`src/rtl/dct_pkg.sv`:
```
// Shared definitions for the DCT row stage.
// Holds the row-stage FSM state encoding, default datapath widths,
// the pixel level-shift constant and the coefficient lane-packing offsets.
package dct_pkg;

    localparam int PIX_W       = 8;    // unsigned input pixel width
    localparam int COEF_W      = 9;    // packed signed coefficient width
    localparam int SHIFT       = 2;    // arithmetic right shift on full-width coefficients
    localparam int LEVEL_SHIFT = 128;  // centres unsigned pixels around zero
    localparam int LANES       = 4;    // coefficients per row word

    typedef enum logic [1:0] {
        S_COLLECT = 2'd0,
        S_CALC    = 2'd1,
        S_PUSH    = 2'd2
    } state_t;

    // Lane 0 (c0) occupies the most significant slot of the packed word,
    // lane 3 (c3) the least significant one.
    function automatic int lane_lsb(input int lane, input int coef_w);
        return (LANES - 1 - lane) * coef_w;
    endfunction

endpackage

```
`src/rtl/dct4_row_stage_if.sv`:
```
// Bundle of the row stage's pixel-input handshake and FIFO write port.
//   pix_valid/pix_in/pix_ready : serial pixel stream, x0 first
//   fifo_full                  : downstream FIFO full flag
//   wr_en/din/out_last         : FIFO write strobe, packed row, block-end marker
// master = pixel source / FIFO side, slave = the row stage.
interface dct4_row_stage_if #(
    parameter int PIX_W  = dct_pkg::PIX_W,
    parameter int COEF_W = dct_pkg::COEF_W
) ();

    logic                  pix_valid;
    logic [PIX_W-1:0]      pix_in;
    logic                  pix_ready;
    logic                  fifo_full;
    logic                  wr_en;
    logic [4*COEF_W-1:0]   din;
    logic                  out_last;

    modport master (
        output pix_valid, pix_in, fifo_full,
        input  pix_ready, wr_en, din, out_last
    );

    modport slave (
        input  pix_valid, pix_in, fifo_full,
        output pix_ready, wr_en, din, out_last
    );

endinterface

```
`src/rtl/dct4_butterfly.sv`:
```
// Combinational 4-point integer DCT on one row of level-shifted samples.
//   x : four signed PIX_W samples, x[0] = x0
//   c : four signed COEF_W coefficients, each the full-width result
//       arithmetically shifted right by SHIFT (floor)
module dct4_butterfly #(
    parameter int PIX_W  = dct_pkg::PIX_W,
    parameter int COEF_W = dct_pkg::COEF_W,
    parameter int SHIFT  = dct_pkg::SHIFT
) (
    input  logic signed [PIX_W-1:0]  x [4],
    output logic signed [COEF_W-1:0] c [4]
);

    // Worst case magnitude is 3*2^(PIX_W-1)*2 (y1/y3), so three guard bits suffice.
    localparam int FULL_W = PIX_W + 3;

    logic signed [FULL_W-1:0] e [4];
    logic signed [FULL_W-1:0] y [4];
    logic signed [FULL_W-1:0] s03, d03, s12, d12;

    generate
        for (genvar gi = 0; gi < 4; gi++) begin : g_ext
            assign e[gi] = FULL_W'(x[gi]);
        end
    endgenerate

    // Shared butterfly terms.
    assign s03 = e[0] + e[3];
    assign d03 = e[0] - e[3];
    assign s12 = e[1] + e[2];
    assign d12 = e[1] - e[2];

    assign y[0] = s03 + s12;
    assign y[1] = (d03 <<< 1) + d12;
    assign y[2] = s03 - s12;
    assign y[3] = d03 - (d12 <<< 1);

    // After the shift every result fits in COEF_W, so truncation is lossless.
    generate
        for (genvar gi = 0; gi < 4; gi++) begin : g_shift
            assign c[gi] = COEF_W'(y[gi] >>> SHIFT);
        end
    endgenerate

endmodule

```
`src/rtl/dct4_row_stage.sv`:
```
// Front stage of the 2D DCT: collects four pixels, level-shifts them,
// runs the 4-point row DCT and writes the packed row into the coefficient FIFO.
//   clk : clock, rising edge
//   rst : asynchronous active-low reset
//   bus : pixel handshake in, FIFO write port out (dct4_row_stage_if.slave)
// Row period without backpressure is 6 cycles: 4 accept, 1 calc, 1 push.
module dct4_row_stage
    import dct_pkg::*;
#(
    parameter int PIX_W  = dct_pkg::PIX_W,
    parameter int COEF_W = dct_pkg::COEF_W,
    parameter int SHIFT  = dct_pkg::SHIFT
) (
    input  logic              clk,
    input  logic              rst,
    dct4_row_stage_if.slave   bus
);

    localparam int DIN_W = 4 * COEF_W;

    state_t                   state_reg, state_next;
    logic [1:0]               cnt_reg, cnt_next;
    logic [1:0]               row_reg, row_next;
    logic signed [PIX_W-1:0]  samp_reg [4];
    logic signed [PIX_W-1:0]  pix_shifted;
    logic signed [COEF_W-1:0] coef [4];
    logic [DIN_W-1:0]         coef_packed;
    logic [DIN_W-1:0]         din_reg;
    logic                     accept;
    logic                     load_din;

    // Level shift: subtract 128 in PIX_W bits and reinterpret as signed.
    assign pix_shifted = $signed(bus.pix_in - PIX_W'(LEVEL_SHIFT));
    assign accept      = bus.pix_ready & bus.pix_valid;

    // Sample registers: slot cnt_reg captures the pixel on each handshake.
    generate
        for (genvar gi = 0; gi < 4; gi++) begin : g_samp
            always_ff @(posedge clk or negedge rst) begin
                if (!rst) begin
                    samp_reg[gi] <= '0;
                end else if (accept && (cnt_reg == 2'(gi))) begin
                    samp_reg[gi] <= pix_shifted;
                end
            end
        end
    endgenerate

    dct4_butterfly #(
        .PIX_W  (PIX_W),
        .COEF_W (COEF_W),
        .SHIFT  (SHIFT)
    ) u_butterfly (
        .x (samp_reg),
        .c (coef)
    );

    generate
        for (genvar gi = 0; gi < 4; gi++) begin : g_pack
            assign coef_packed[lane_lsb(gi, COEF_W) +: COEF_W] = coef[gi];
        end
    endgenerate

    // State, counters and output word.
    always_ff @(posedge clk or negedge rst) begin
        if (!rst) begin
            state_reg <= S_COLLECT;
            cnt_reg   <= 2'd0;
            row_reg   <= 2'd0;
            din_reg   <= '0;
        end else begin
            state_reg <= state_next;
            cnt_reg   <= cnt_next;
            row_reg   <= row_next;
            if (load_din) begin
                din_reg <= coef_packed;
            end
        end
    end

    always_comb begin
        state_next    = state_reg;
        cnt_next      = cnt_reg;
        row_next      = row_reg;
        load_din      = 1'b0;
        bus.pix_ready = 1'b0;
        bus.wr_en     = 1'b0;
        unique case (state_reg)
            S_COLLECT: begin
                bus.pix_ready = 1'b1;
                if (bus.pix_valid) begin
                    // 2-bit count wraps to 0 on the fourth sample.
                    cnt_next = cnt_reg + 2'd1;
                    if (cnt_reg == 2'd3) begin
                        state_next = S_CALC;
                    end
                end
            end
            S_CALC: begin
                load_din   = 1'b1;
                state_next = S_PUSH;
            end
            S_PUSH: begin
                // Write strobe is gated directly by fifo_full so it can never
                // fire into a full FIFO.
                if (!bus.fifo_full) begin
                    bus.wr_en  = 1'b1;
                    row_next   = row_reg + 2'd1;
                    state_next = S_COLLECT;
                end
            end
            default: begin
                state_next = S_COLLECT;
            end
        endcase
    end

    assign bus.din      = din_reg;
    assign bus.out_last = bus.wr_en & (row_reg == 2'd3);

endmodule

```
`src/flat_wrapper.sv`:
```
// flat-port wrapper written by rule: the top's interface ports become plain ports
module dct4_row_stage_flat import dct_pkg::*;
#(
    parameter int PIX_W  = dct_pkg::PIX_W,
    parameter int COEF_W = dct_pkg::COEF_W,
    parameter int SHIFT  = dct_pkg::SHIFT
)
  (clk, rst, bus_pix_valid, bus_pix_in, bus_fifo_full, bus_pix_ready, bus_wr_en, bus_din, bus_out_last);
  dct4_row_stage_if #(.PIX_W(PIX_W), .COEF_W(COEF_W)) bus_i ();
  input  logic clk;
  input  logic rst;
  input wire logic [$bits(bus_i.pix_valid)-1:0] bus_pix_valid;
  input wire logic [$bits(bus_i.pix_in)-1:0] bus_pix_in;
  input wire logic [$bits(bus_i.fifo_full)-1:0] bus_fifo_full;
  output wire logic [$bits(bus_i.pix_ready)-1:0] bus_pix_ready;
  output wire logic [$bits(bus_i.wr_en)-1:0] bus_wr_en;
  output wire logic [$bits(bus_i.din)-1:0] bus_din;
  output wire logic [$bits(bus_i.out_last)-1:0] bus_out_last;
  assign bus_i.pix_valid = bus_pix_valid;
  assign bus_i.pix_in = bus_pix_in;
  assign bus_i.fifo_full = bus_fifo_full;
  assign bus_pix_ready = bus_i.pix_ready;
  assign bus_wr_en = bus_i.wr_en;
  assign bus_din = bus_i.din;
  assign bus_out_last = bus_i.out_last;
  dct4_row_stage #(.PIX_W(PIX_W), .COEF_W(COEF_W), .SHIFT(SHIFT)) u_core (.clk(clk), .rst(rst), .bus(bus_i));
endmodule
```
`config.mk`:
```
export PLATFORM = ihp-sg13g2
export DESIGN_NAME = dct4_row_stage_flat
export DESIGN_NICKNAME = d
export VERILOG_FILES = /design/src/rtl/dct_pkg.sv /design/src/rtl/dct4_row_stage_if.sv /design/src/rtl/dct4_butterfly.sv /design/src/rtl/dct4_row_stage.sv /design/src/flat_wrapper.sv
export SDC_FILE = /design/constraint.sdc
export NUM_CORES = 1
export LEC_CHECK = 0
export BUFFER_PORTS_ARGS = -buffer_cell sg13g2_buf_2
export CAP_MARGIN = 20
export CORE_ASPECT_RATIO = 1.4
export CORE_UTILIZATION = 53
export DETAILED_ROUTE_END_ITERATION = 8
export PLACE_DENSITY = 0.7
export SYNTH_ARGS = -nofsm -noshare
export SYNTH_HDL_FRONTEND = slang
export SYNTH_SLANG_ARGS = --single-unit
```
`constraint.sdc`:
```
create_clock -name clk -period 5.6 [get_ports clk]
set_input_delay 1.12 -clock clk [delete_from_list [all_inputs] [get_ports clk]]
set_output_delay 1.12 -clock clk [all_outputs]
set_load 0.01 [all_outputs]
```
After elaboration in Yosys (flattened, before gate mapping)
Cells that the tools add are included.
W data, S select, Z words.
Storage, ports and cells
  register bits after elaboration: 74
  ROM bits: 0
  memories kept: 0
  output and inout port bits: 39
  bits in writable memories: 0
  bits in latches: 0
Cells by class
  mux-type cells: 8
  reduce and logical (&&, ||, !) cells: 9
  add/subtract/negate cells: 11
  $lt $le $gt $ge: 0
  divide/modulo/power cells: 0
  bitwise gates (word level): 3
  multiply operators: 0
  shift-type cells: 0
  equal/unequal tests: 9
Operator list (number)
  $add A8 B8 Y9: 2
  $sub A8 B8 Y9: 2
  $add A10 B9 Y11: 1
  $sub A9 B10 Y11: 1
  $add A9 B9 Y10: 1
  $sub A9 B9 Y10: 1
  $eq A2 B2 Y1 const B: 4
  $sub A8 B8 Y8 const B: 1
  $mux W2: 3
  $pmux W2 S3: 1
  $add A2 B1 Y2 const B: 2
  $eq A2 B1 Y1 const B: 2
  $logic_and A1 B1 Y1: 4
  $logic_not A2 Y1: 2
  $mux W1: 4
  $ne A2 B2 Y1 const B: 2
  $reduce_and A2 Y1: 2
  $reduce_and A3 Y1: 1
  $and A1 B1 Y1: 2
  $ne A2 B1 Y1 const B: 1
  $not A1 Y1: 1

Logic depth before layout (Yosys ltp)
Gate-level depths: netlist of run 1.
  depth after elaboration: 4
  depth in mapped cells: 15
  depth with buffers taken out: 11

Hierarchy
A second synthesis of run 1 with hierarchy kept.
Second synthesis, totals
  cell total of the unflattened synthesis: 650
  area total of the unflattened synthesis: 10374.3 um^2
By module, submodules not included
  dct4_row_stage: times used 1, area each 5243.6 um^2, cells an instance 172, seq. area each 3625.2 um^2
  dct4_butterfly: times used 1, area each 5130.7 um^2, cells an instance 478, seq. area each 0.0 um^2

Least setup slack after synthesis of run 1
OpenSTA, ideal clock, no wires.
  path type: input to output
  start: in bus_fifo_full
  end: out bus_out_last
  data required time: 4480 ps
  data arrival time: 1556 ps
  cell stages on the path: 2
  setup slack: 2924 ps
  buffers on the path: 0
  cell sequence: nor3_1 > and3_1
On the way
  longest elaborated chain between the ends: 3
Ends and longest elaborated chain
  start, declared: line flat_wrapper.sv:14  | input wire logic [$bits(bus_i.fifo_full)-1:0] bus_fifo_full;
  $mux W1: line dct4_row_stage.sv:106  | if (!bus.fifo_full) begin
  $mux W1: line dct4_row_stage.sv:88  | unique case (state_reg)
  $and A1 B1 Y1: line dct4_row_stage.sv:119  | assign bus.out_last = bus.wr_en & (row_reg == 2'd3);
  end, declared: line flat_wrapper.sv:18  | output wire logic [$bits(bus_i.out_last)-1:0] bus_out_last;
No other way between the ends.

Worst setup path after layout of run 1
Same ends and word-level chain as after synthesis.

==> results of run 1 <==
## worst max-delay path, stage by stage
cell and delay [ns]:
sg13g2_buf_2 0.06, sg13g2_nor3_1 0.21, sg13g2_and3_1 0.18, sg13g2_buf_2 0.08
## worst max-delay path by stage
stage | cells after the start | slack [ns] | from | to
3_5_place_dp | 4 | 2.82 | bus_fifo_full | bus_out_last
6_report | 4 | 2.83 | bus_fifo_full | bus_out_last
5_1_grt | 4 | 2.79 | bus_fifo_full | bus_out_last
4_1_cts | 4 | 2.82 | bus_fifo_full | bus_out_last
3_3_place_gp | 4 | 2.86 | bus_fifo_full | bus_out_last
2_1_floorplan | 2 | 2.92 | bus_fifo_full | bus_out_last
## cells by family after synthesis
family / synth area share [%]
AND/OR/NAND/NOR: 27.3
AO/OA/AOI/OAI: 16.3
multiplexers: 4.07
XOR/XNOR: 12.3
buffers and inverters: 5.51
flip-flops: 34.4
## layout make-up
| class | instances | share of cell area (%) |
|---|---|---|
| inverters | 24 | 1.15 |
| clock inverters | 8 | 0.383 |
| clock buffers | 17 | 6.59 |
| multi-input cells | 590 | 54.1 |
| flip-flops and latches | 72 | 31.0 |
| repair buffers | 94 | 6.79 |
## metrics by stage
stage / hold slack, ns / cell area [um^2]
2_1_floorplan: 0.259 / 10200
3_3_place_gp: 0.271 / 10600
3_5_place_dp: 0.275 / 10600
4_1_cts: 0.283 / 11400
5_1_grt: 0.294 / 11400
6_report: 0.277 / 11400
## cells in the final DEF, fill, tap and decap left out, types with 14 or more instances in the layout
cell / n
sg13g2_nand2_1: 92
sg13g2_inv_1: 32
sg13g2_dfrbpq_1: 72
sg13g2_mux2_1: 23
sg13g2_buf_16: 16
sg13g2_nand2b_1: 30
sg13g2_xor2_1: 21
sg13g2_xnor2_1: 66
sg13g2_o21ai_1: 80
sg13g2_buf_2: 50
sg13g2_nand3_1: 31
sg13g2_buf_1: 44
sg13g2_a221oi_1: 15
sg13g2_and2_1: 15
sg13g2_nor3_1: 21
sg13g2_a21oi_1: 38
sg13g2_a21o_1: 16
sg13g2_a22oi_1: 14
sg13g2_nor2b_1: 19
sg13g2_nor2_1: 44
## per-layer routing
layer | up-vias | part of all wire, % | routed length, um
Metal1 | 2719 | - | -
Metal2 | 2360 | 55 | 10400
Metal3 | 186 | 40 | 7510
Metal4 | 0 | 4.9 | 929
Metal5 | - | 0 | 0
==> out/summary.log, run 1 <==
[outcome] status finished, violations left
[outcome] failing checks fanout limit
[cts] clock sink count 72
[cts] root buf cell sg13g2_buf_8
[flow_run] number of max-capacitance violations reported 0
[global_routing] vias in the first global route 5019
[synth] count of mapped cells out of synthesis 736
[global_routing] Metal3 track demand over resource 11.8%
[synth] synthesized area divided by synthesized cell count 13.9 um^2
[global_routing] initial antenna violation count 0
[sta] final critical-path share of the clock period 49.4%
[synth] sequential cell area fraction in the yosys report 34.4%
[route] drt via density 6.54
[sta] max-fanout violation count 1
[sta] Setup TNS 0 ns
[global_routing] first-pass GRT wire length 30.7 mm
[worst_setup_path] data arrival time of the critical path 1.65 ns
[worst_setup_path] classification of the worst setup path in2out
[sta] hold violation total from the final report 0
[final_layout] filler cell count 1034
[floorplan] io pins 51
[worst_setup_path] data required time at the worst endpoint 4.48 ns
[floorplan] Die Height 200 um
[synth] Synth top area share 34.4%
[sta] shortest clock period the worst path allows after layout 2.77 ns
[floorplan] die outline width 153 um
[synth] net count of the mapped netlist 748
[worst_setup_path] endpoint type of the worst setup path output port
[synth] cells taking the most area after synthesis sg13g2_dfrbpq_1 34%, sg13g2_xnor2_1 9.4%, sg13g2_o21ai_1 7.1%, sg13g2_nand2_1 6.5%, sg13g2_mux2_1 4.1%
[sta] setup violators final 0
[final_layout] Antenna Cells 0
[final_layout] Register Area 3530 um^2
[cts] CTS resizes 0
[sta] unrepaired setup endpoints after global routing false
[synth] Netlist Area Pre-Place 10200 um^2
[cts] deepest level of the CTS H-tree 4
[global_routing] GRT busiest layer Metal2
[synth] most frequent cells after synthesis 92 x sg13g2_nand2_1, 80 x sg13g2_o21ai_1, 72 x sg13g2_dfrbpq_1, 66 x sg13g2_xnor2_1, 44 x sg13g2_nor2_1
[final_layout] Post-Layout Cell Count 805
[route] Detailed Route WL 18.9 mm
[route] via count 5265
[global_routing] remaining global-route overflow 0
[route] DRC violations left 0
[min_path] end point of the worst hold path u_core.bus.din[24]$_DFFE_PN0P_
[min_path] beginning of the worst hold path u_core.bus.din[24]$_DFFE_PN0P_
[route] number of nets with antenna violations after routing 0
[final_layout] synthesis-to-layout area growth 11.1%
[final_layout] final standard cell utilization of the core 59.8%
[place] global placer's final weighted congestion 0.475
[route] First DRT Iteration DRCs 359
[final_layout] share of post-route cells with drive strength above 1 9.44%
[sta] Worst Slack Setup Final 2.83 ns
[route] length of the first detailed-routing pass in iterations 4
[final_layout] area occupied by multi-input gates 6150 um^2
[min_path] type of the worst min-delay path reg2reg
[cts] number of buffers inserted to repair setup after CTS 0
[synth] most area-hungry cell type in the Yosys netlist sg13g2_dfrbpq_1
[synth] count of cell types in the netlist 34
[sta] setup clock skew after layout 0.0125 ns
[sta] maximum operating frequency 361 MHz
[cts] later-pin clock latency in the skew report 0.30 ns
[place] number of port buffers 50
[sta] pins over their slew limit 0
[global_routing] Metal2 track demand over resource in global routing 24.3%
[global_routing] Metal4 usage in global routing 0.0153%
[floorplan] total number of tap cells 0
[synth] YS warnings 1
[cts] CTS Hold Buffers Added 0
[synth] most frequently used flop master after synthesis sg13g2_dfrbpq_1
[floorplan] number of core rows 43
[floorplan] Core Box Area 19000 um^2
[worst_setup_path] origin of the critical flop-to-flop path u_core.samp_reg[18]$_DFFE_PN0P_
[cts] Max Root-Sink Buffers 2
[place] dpl hpwl 15.1 mm
[worst_setup_path] RR Endpoint u_core.bus.din[7]$_DFFE_PN0P_
[min_path] Worst Hold Depth 2
[worst_setup_path] crit path max fanout 4
[worst_setup_path] FF-to-FF path depth 12
[worst_setup_path] reg-to-reg slack, setup 3.16 ns
[global_routing] maximum number of pins on one net before global-route repair 17
[place] dpl cells 780
[worst_setup_path] CP Launch Type input pin
[cts] CTS tree done
[sta] Slew headroom 76.9%
[synth] number of flip-flops and latches in the synthesized netlist 72
[sta] slew at the pin closest to its max-slew limit 0.578 ns
[synth] count leader, synth sg13g2_nand2_1
[global_routing] Global Route Usage Sum 8.61%
[floorplan] starting utilization of the core area 53.8%
[cts] Clk pin slew, worst setup/hold paths 0.03 ns
[final_layout] flip-flop count of the largest register, all copies and words added 34
[cts] TritonCTS buffer count 17
[final_layout] number of nets in the finished design 811
[place] Place WS 2.82 ns
[floorplan] overall die area 30400 um^2
[route] routed length per instance 23.5 um
Power of run 1 is not shown: default switching activity piles up to over one toggle a cycle in this logic, so the estimate is an artifact.
==> run 2, diff against run 1 <==
- PLACE_DENSITY: 0.7 -> 0.73
- clock period: 5.6 -> 2.5 ns (I/O delays scaled with it)
==> run 2 against run 1 <==
Effect of this change:
- the flow still finishes with violations (fanout limit)
- via count up 2.1%
- sequential share of layout area down 0.23 points
- flip-flop and latch count unchanged
- hold slack about the same
- count of clock-buffer cells in the layout unchanged
- die area unchanged
- largest cell class unchanged
- cell area up 0.75%
- global-route usage up 0.31 points
- critical endpoint is now u_core.bus.din[15]$_DFFE_PN0P_
==> out/summary.log, run 2 (same netlist as run 1, synthesis figures left out) <==
[sta] setup violators final 0 [unchanged]
[route] routed length per instance 23.9 um [+1.7%]
[sta] slew at the pin closest to its max-slew limit 0.424 ns [-0.154 ns]
[route] number of nets with antenna violations after routing 0 [unchanged]
[cts] root buf cell sg13g2_buf_8
[sta] Setup TNS 0 ns [unchanged]
[cts] later-pin clock latency in the skew report 0.30 ns [about the same]
[sta] hold violation total from the final report 0 [unchanged]
[worst_setup_path] crit path max fanout 8 [+4]
[final_layout] Antenna Cells 0 [unchanged]
[route] length of the first detailed-routing pass in iterations 4 [unchanged]
[final_layout] synthesis-to-layout area growth 11.9%
[final_layout] top library cells by usage in the layout, fill and taps aside 92 x sg13g2_nand2_1, 80 x sg13g2_o21ai_1, 72 x sg13g2_dfrbpq_1
[global_routing] maximum number of pins on one net before global-route repair 17 [unchanged]
[route] routed wl Metal3 7.93 mm [+5.6%]
[route] Detailed Route WL 19.5 mm [+3.1%]
[final_layout] flip-flop count of the largest register, all copies and words added 34 [unchanged]
[sta] setup clock skew after layout 0.00430 ns [-0.00824 ns]
[floorplan] Core Box Area 19000 um^2 [unchanged]
[global_routing] Global Route Usage Sum 8.93% [+0.31 points]
[cts] clock sink count 72 [unchanged]
[outcome] failing checks fanout limit
[sta] max-fanout violation count 1 [unchanged]
[min_path] type of the worst min-delay path reg2reg
[route] First DRT Iteration DRCs 319 [-11%]
[final_layout] number of nets in the finished design 822 [+1.4%]
[floorplan] Die Height 200 um [unchanged]
[global_routing] remaining global-route overflow 0 [unchanged]
[sta] pins over their slew limit 0 [unchanged]
[cts] CTS resizes 0 [unchanged]
[sta] Slew headroom 83.1% [+6.1 points]
[route] via count 5376 [+2.1%]
[cts] Max Root-Sink Buffers 2 [unchanged]
[sta] final critical-path share of the clock period 93.7%
[final_layout] final std cell area, no fill 11500 um^2 [+0.75%]
[cts] Clk pin slew, worst setup/hold paths 0.03 ns [about the same]
[floorplan] io pins 51 [unchanged]
[route] DRC violations left 0 [unchanged]
[flow_run] number of max-capacitance violations reported 0 [unchanged]
[sta] shortest clock period the worst path allows after layout 2.34 ns
[worst_setup_path] data arrival time of the critical path 2.52 ns [+0.87 ns]
[floorplan] overall die area 30400 um^2 [unchanged]
[floorplan] number of core rows 43 [unchanged]
[route] Metal2 routed wirelength after detailed routing 10.6 mm [+1.4%]
[sta] unrepaired setup endpoints after global routing false
[global_routing] first-pass GRT wire length 31.5 mm [+2.7%]
[place] dpl hpwl 15.6 mm [+3.1%]
[floorplan] total number of tap cells 0 [unchanged]
[route] WL Metal4 950 um [+2.3%]
[route] drt via density 6.59 [+0.73%]
[worst_setup_path] data required time at the worst endpoint 2.67 ns [-1.81 ns]
[outcome] status finished, violations left
[final_layout] share of post-route cells with drive strength above 1 9.68% [+0.24 points]
[global_routing] initial antenna violation count 0 [unchanged]
[cts] CTS Hold Buffers Added 0 [unchanged]
[sta] maximum operating frequency 427 MHz
[place] global placer's final weighted congestion 0.503 [+6.0%]
[worst_setup_path] endpoint type of the worst setup path register
[cts] CTS tree done
[place] post-place instance area 10600 um^2 [+0.36%]
[worst_setup_path] classification of the worst setup path reg2reg
[cts] TritonCTS buffer count 17 [unchanged]
[global_routing] vias in the first global route 5117 [+2.0%]
[place] number of port buffers 50 [unchanged]
[floorplan] starting utilization of the core area 53.8% [unchanged]
[final_layout] most common cell after layout, fill and taps aside sg13g2_nand2_1
[cts] deepest level of the CTS H-tree 4 [unchanged]
[floorplan] die outline width 153 um [unchanged]
[worst_setup_path] CP Launch Type register
run 2: cell types whose count changed in the layout (fill, tap and decap cells not counted), sizes merged:
cell  change
buf      +11
run 2: layout make-up:
cell class | count | area [um^2]
clock buffer | 17 | 749
clock inverter | 8 | 43.5
fill | 1032 | 7570
inverter | 24 | 131
multi-input combinational | 590 | 6150
sequential | 72 | 3530
timing repair buffer | 105 | 858
run 2: stage by stage:
step                      std cells  util, %  setup slack (ns)  hold WS, ns
final                           816     60.2             0.157        0.278
after global routing            816     60.2           0.00558        0.291
after CTS                       810     60.0             0.170        0.282
after detailed placement        785     55.8             0.170        0.272
after global placement          785     55.8             0.217        0.271
after floorplan                 736        -             0.485        0.259
run 2: worst paths after layout:
path                       depth (start not counted)  slack, ns                      startpoint                         endpoint
min reg2reg                                        2       0.28  u_core.bus.din[31]$_DFFE_PN0P_   u_core.bus.din[31]$_DFFE_PN0P_
max in group asynchronous                          3       1.49                             rst  u_core.samp_reg[26]$_DFFE_PN0P_
min in group asynchronous                          1       0.46                             rst    u_core.bus.din[1]$_DFFE_PN0P_
min                                                2       0.28  u_core.bus.din[31]$_DFFE_PN0P_   u_core.bus.din[31]$_DFFE_PN0P_
max reg2reg                                       12       0.16  u_core.samp_reg[8]$_DFFE_PN0P_   u_core.bus.din[15]$_DFFE_PN0P_
max                                               12       0.16  u_core.samp_reg[8]$_DFFE_PN0P_   u_core.bus.din[15]$_DFFE_PN0P_
run 2: critical path: stages, from the launching register on:
cell             delay, ns
sg13g2_dfrbpq_1       0.23
sg13g2_buf_1          0.18
sg13g2_and2_1         0.16
sg13g2_o21ai_1        0.12
sg13g2_a22oi_1        0.21
sg13g2_a22oi_1        0.18
sg13g2_o21ai_1        0.13
sg13g2_a21oi_1        0.11
sg13g2_o21ai_1        0.23
sg13g2_xnor2_1        0.33
sg13g2_and4_1         0.23
sg13g2_a221oi_1       0.04
sg13g2_nand3_1        0.07
run 2: what timing repair did:
| item | 4_1_cts | 5_1_grt |
|---|---|---|
| endpoints found under the hold margin | 0 | 0 |
| setup buffers | 0 | 6 |
| setup endpoints to repair | 0 | 4 |
run 2: metal layers:
metal / part of all wire [%] / track usage (%) / up-vias
Metal5: 0 / 0 / -
Metal1: - / - / 2741
Metal3: 41 / 12.5 / 174
Metal4: 4.9 / 0.0613 / 0
Metal2: 54 / 24.8 / 2461
Power of run 2 is left out for the same reason.
==> run 3, diff against run 2 <==
- ABC_AREA: default -> 1
- PLACE_DENSITY: 0.73 -> 0.74
==> run 3 against run 2 <==
Effect of this change:
- the flow still finishes with violations (fanout limit)
- critical path type unchanged
- maximum frequency rose by 17%
- wire length fell by 30%
- clock skew rose by 0.0040 ns
- synthesized cell count fell by 17%
- global-route usage fell by 1.3 points
- via count fell by 28%
- highest routed layer is now Metal5
- register-to-register slack improved by 0.35 ns
==> out/summary.log, run 3 <==
[outcome] status finished, violations left
[outcome] failing checks fanout limit
[global_routing] GRT busiest layer Metal2
[sta] Slew headroom 79.9% [-3.2 points]
[sta] Setup TNS 0 ns [unchanged]
[global_routing] initial antenna violation count 0 [unchanged]
[global_routing] remaining global-route overflow 0 [unchanged]
[sta] pins over their slew limit 0 [unchanged]
[sta] final critical-path share of the clock period 79.9% [-14 points]
[worst_setup_path] data required time at the worst endpoint 2.68 ns [about the same]
[synth] most frequently used flop master after synthesis sg13g2_dfrbpq_1
[worst_setup_path] series of cell instances along the critical path inv_4, nor2_2, nor2_2, o21ai_1, nand2_1, o21ai_1, xnor2_1, nor2_1, o21ai_1, a21oi_2, o21ai_1, nand2_2, nand2_2, nand2_2, nand2_1, nand2_2, nand2_2, nand2_2, nand2_2
[route] routed length per instance 19.6 um [-18%]
[sta] hold violation total from the final report 0 [unchanged]
[route] Detailed Route WL 13.7 mm [-30%]
[synth] number of flip-flops and latches in the synthesized netlist 72 [unchanged]
[floorplan] die outline width 141 um [-7.4%]
[synth] synthesized area divided by synthesized cell count 13.7 um^2 [-1.5%]
[floorplan] starting utilization of the core area 55.1% [+1.3 points]
[synth] YS warnings 1 [unchanged]
[global_routing] vias in the first global route 3924 [-23%]
[synth] net count of the mapped netlist 622 [-17%]
[cts] Max Root-Sink Buffers 2 [unchanged]
[synth] count of cell types in the netlist 25 [-26%]
[worst_setup_path] classification of the worst setup path reg2reg
[cts] CTS tree done
[final_layout] share of post-route cells with drive strength above 1 18.5% [+8.8 points]
[worst_setup_path] family of cells with the greatest summed delay on the critical path simple AND/OR/NAND/NOR gates
[sta] setup violators final 0 [unchanged]
[cts] CTS Hold Buffers Added 0 [unchanged]
[floorplan] number of core rows 38 [-12%]
[floorplan] Core Box Area 15200 um^2 [-20%]
[synth] Netlist Area Pre-Place 8360 um^2 [-18%]
[synth] most frequent cells after synthesis 131 x sg13g2_nand2_1, 72 x sg13g2_dfrbpq_1, 58 x sg13g2_inv_1, 58 x sg13g2_nor2_1, 52 x sg13g2_xnor2_1
[flow_run] number of max-capacitance violations reported 0 [unchanged]
[synth] count leader, synth sg13g2_nand2_1
[floorplan] total number of tap cells 0 [unchanged]
[route] number of nets with antenna violations after routing 0 [unchanged]
[cts] later-pin clock latency in the skew report 0.30 ns [about the same]
[cts] clock sink count 72 [unchanged]
[final_layout] final std cell area, no fill 9670 um^2 [-16%]
[final_layout] most common cell after layout, fill and taps aside sg13g2_nand2_1
[route] DRC violations left 0 [unchanged]
[place] global placer's final weighted congestion 0.453 [-9.9%]
[final_layout] synthesis-to-layout area growth 15.6%
[global_routing] Metal2 track demand over resource in global routing 19.9% [-4.8 points]
[worst_setup_path] Buffers & Inverters on Critical Path 1 [unchanged]
[sta] shortest clock period the worst path allows after layout 2.00 ns [-0.345 ns]
[floorplan] io pins 51 [unchanged]
[floorplan] overall die area 25900 um^2 [-15%]
[cts] CTS resizes 0 [unchanged]
[synth] cells taking the most area after synthesis sg13g2_dfrbpq_1 42%, sg13g2_nand2_1 11%, sg13g2_xnor2_1 9.0%, sg13g2_nand2_2 6.1%, sg13g2_nor2_1 5.0%
[route] length of the first detailed-routing pass in iterations 5 [+1]
[place] dpl hpwl 10.8 mm [-31%]
[global_routing] maximum number of pins on one net before global-route repair 17 [unchanged]
[worst_setup_path] endpoint type of the worst setup path register
[worst_setup_path] CP Launch Type register
[sta] maximum operating frequency 500 MHz [+17%]
[place] post-place instance area 8880 um^2 [-16%]
[sta] max-fanout violation count 1 [unchanged]
[sta] slew at the pin closest to its max-slew limit 0.503 ns [+0.0790 ns]
[synth] sequential cell area fraction in the yosys report 42.2% [+7.8 points]
[worst_setup_path] crit path max fanout 4 [-4]
[sta] unrepaired setup endpoints after global routing false
[floorplan] Die Height 184 um [-8.0%]
[global_routing] first-pass GRT wire length 22.5 mm [-29%]
[min_path] type of the worst min-delay path reg2reg
[final_layout] number of nets in the finished design 703 [-14%]
[synth] most area-hungry cell type in the Yosys netlist sg13g2_dfrbpq_1
[worst_setup_path] origin of the critical flop-to-flop path u_core.samp_reg[25]$_DFFE_PN0P_
[worst_setup_path] data arrival time of the critical path 2.18 ns [-0.34 ns]
[global_routing] Metal3 track demand over resource 11.4% [-1.1 points]
[worst_setup_path] maximum cell stage delay along the critical path 0.24 ns [-0.09 ns]
[worst_setup_path] cell repeated most along the worst path sg13g2_nand2_2
[cts] number of buffers inserted to repair setup after CTS 0 [unchanged]
[route] via count 3887 [-28%]
[worst_setup_path] source of the critical timing path u_core.samp_reg[25]$_DFFE_PN0P_
[sta] setup clock skew after layout 0.00829 ns [+0.00399 ns]
[final_layout] Antenna Cells 0 [unchanged]
[cts] deepest level of the CTS H-tree 4 [unchanged]
[global_routing] Metal4 usage in global routing 0% [-0.061 points]
[final_layout] flip-flop count of the largest register, all copies and words added 34 [unchanged]
[cts] Clk pin slew, worst setup/hold paths 0.03 ns [about the same]
[min_path] beginning of the worst hold path u_core.row_reg[0]$_DFFE_PN0P_
[synth] Synth top area share 42.2% [+7.8 points]
[global_routing] Global Route Usage Sum 7.60% [-1.3 points]
[route] First DRT Iteration DRCs 185 [-42%]
[worst_setup_path] highest-delay cell along the critical path sg13g2_dfrbpq_1
[final_layout] top library cells by usage in the layout, fill and taps aside 131 x sg13g2_nand2_1, 72 x sg13g2_dfrbpq_1, 66 x sg13g2_inv_1
[place] number of port buffers 50 [unchanged]
[cts] TritonCTS buffer count 17 [unchanged]
[route] drt via density 5.58 [-15%]
[synth] count of mapped cells out of synthesis 610 [-17%]
[cts] root buf cell sg13g2_buf_8
==> run 3: layout make-up <==
type | instances | area [um^2]
multi-input cells | 461 | 4350
clock buffers | 17 | 749
repair buffers | 79 | 664
inverters | 60 | 334
flip-flops and latches | 72 | 3530
clock inverters | 8 | 43.5
fillers | 813 | 5500
==> run 3: metal layers <==
metal | vias to the layer above | wire length, um
Metal2 | 1687 | 7720
Metal4 | 2 | 350
Metal3 | 60 | 5580
Metal1 | 2138 | -
Metal5 | - | 28
==> run 3: logic make-up (layout without fill, tap and decap cells) <==
| kind of cell | Yosys count | count (layout) | synth area share [%] |
|---|---|---|---|
| AND/OR/NAND/NOR | 296 | 296 | 29.2 |
| AO/OA/AOI/OAI | 97 | 97 | 11.0 |
| buffers and inverters | 77 | 164 | 5.77 |
| flip-flops | 72 | 72 | 42.2 |
| XOR/XNOR | 68 | 68 | 11.8 |
==> run 3: worst paths after layout <==
kind                                                   end  slack [ns]  cells past startpoint
max                         u_core.bus.din[33]$_DFFE_PN0P_        0.50                     19
min                          u_core.row_reg[0]$_DFFE_PN0P_        0.28                      1
max reg2reg                 u_core.bus.din[33]$_DFFE_PN0P_        0.50                     19
min reg2reg                  u_core.row_reg[0]$_DFFE_PN0P_        0.28                      1
max in group asynchronous   u_core.bus.din[17]$_DFFE_PN0P_        1.53                      3
min in group asynchronous  u_core.samp_reg[24]$_DFFE_PN0P_        0.44                      1
==> run 3: per-stage QoR <==
| step | utilization (%) | hold WS, ns | setup WS (ns) | instances |
|---|---|---|---|---|
| after detailed placement | 58.5 | 0.274 | 0.499 | 672 |
| after CTS | 63.8 | 0.286 | 0.492 | 697 |
| final | 63.8 | 0.280 | 0.502 | 697 |
| after global placement | 58.5 | 0.270 | 0.512 | 672 |
| after floorplan | - | 0.256 | 0.770 | 610 |
| after global routing | 63.8 | 0.292 | 0.272 | 697 |
Power of run 3 is left out for the same reason.
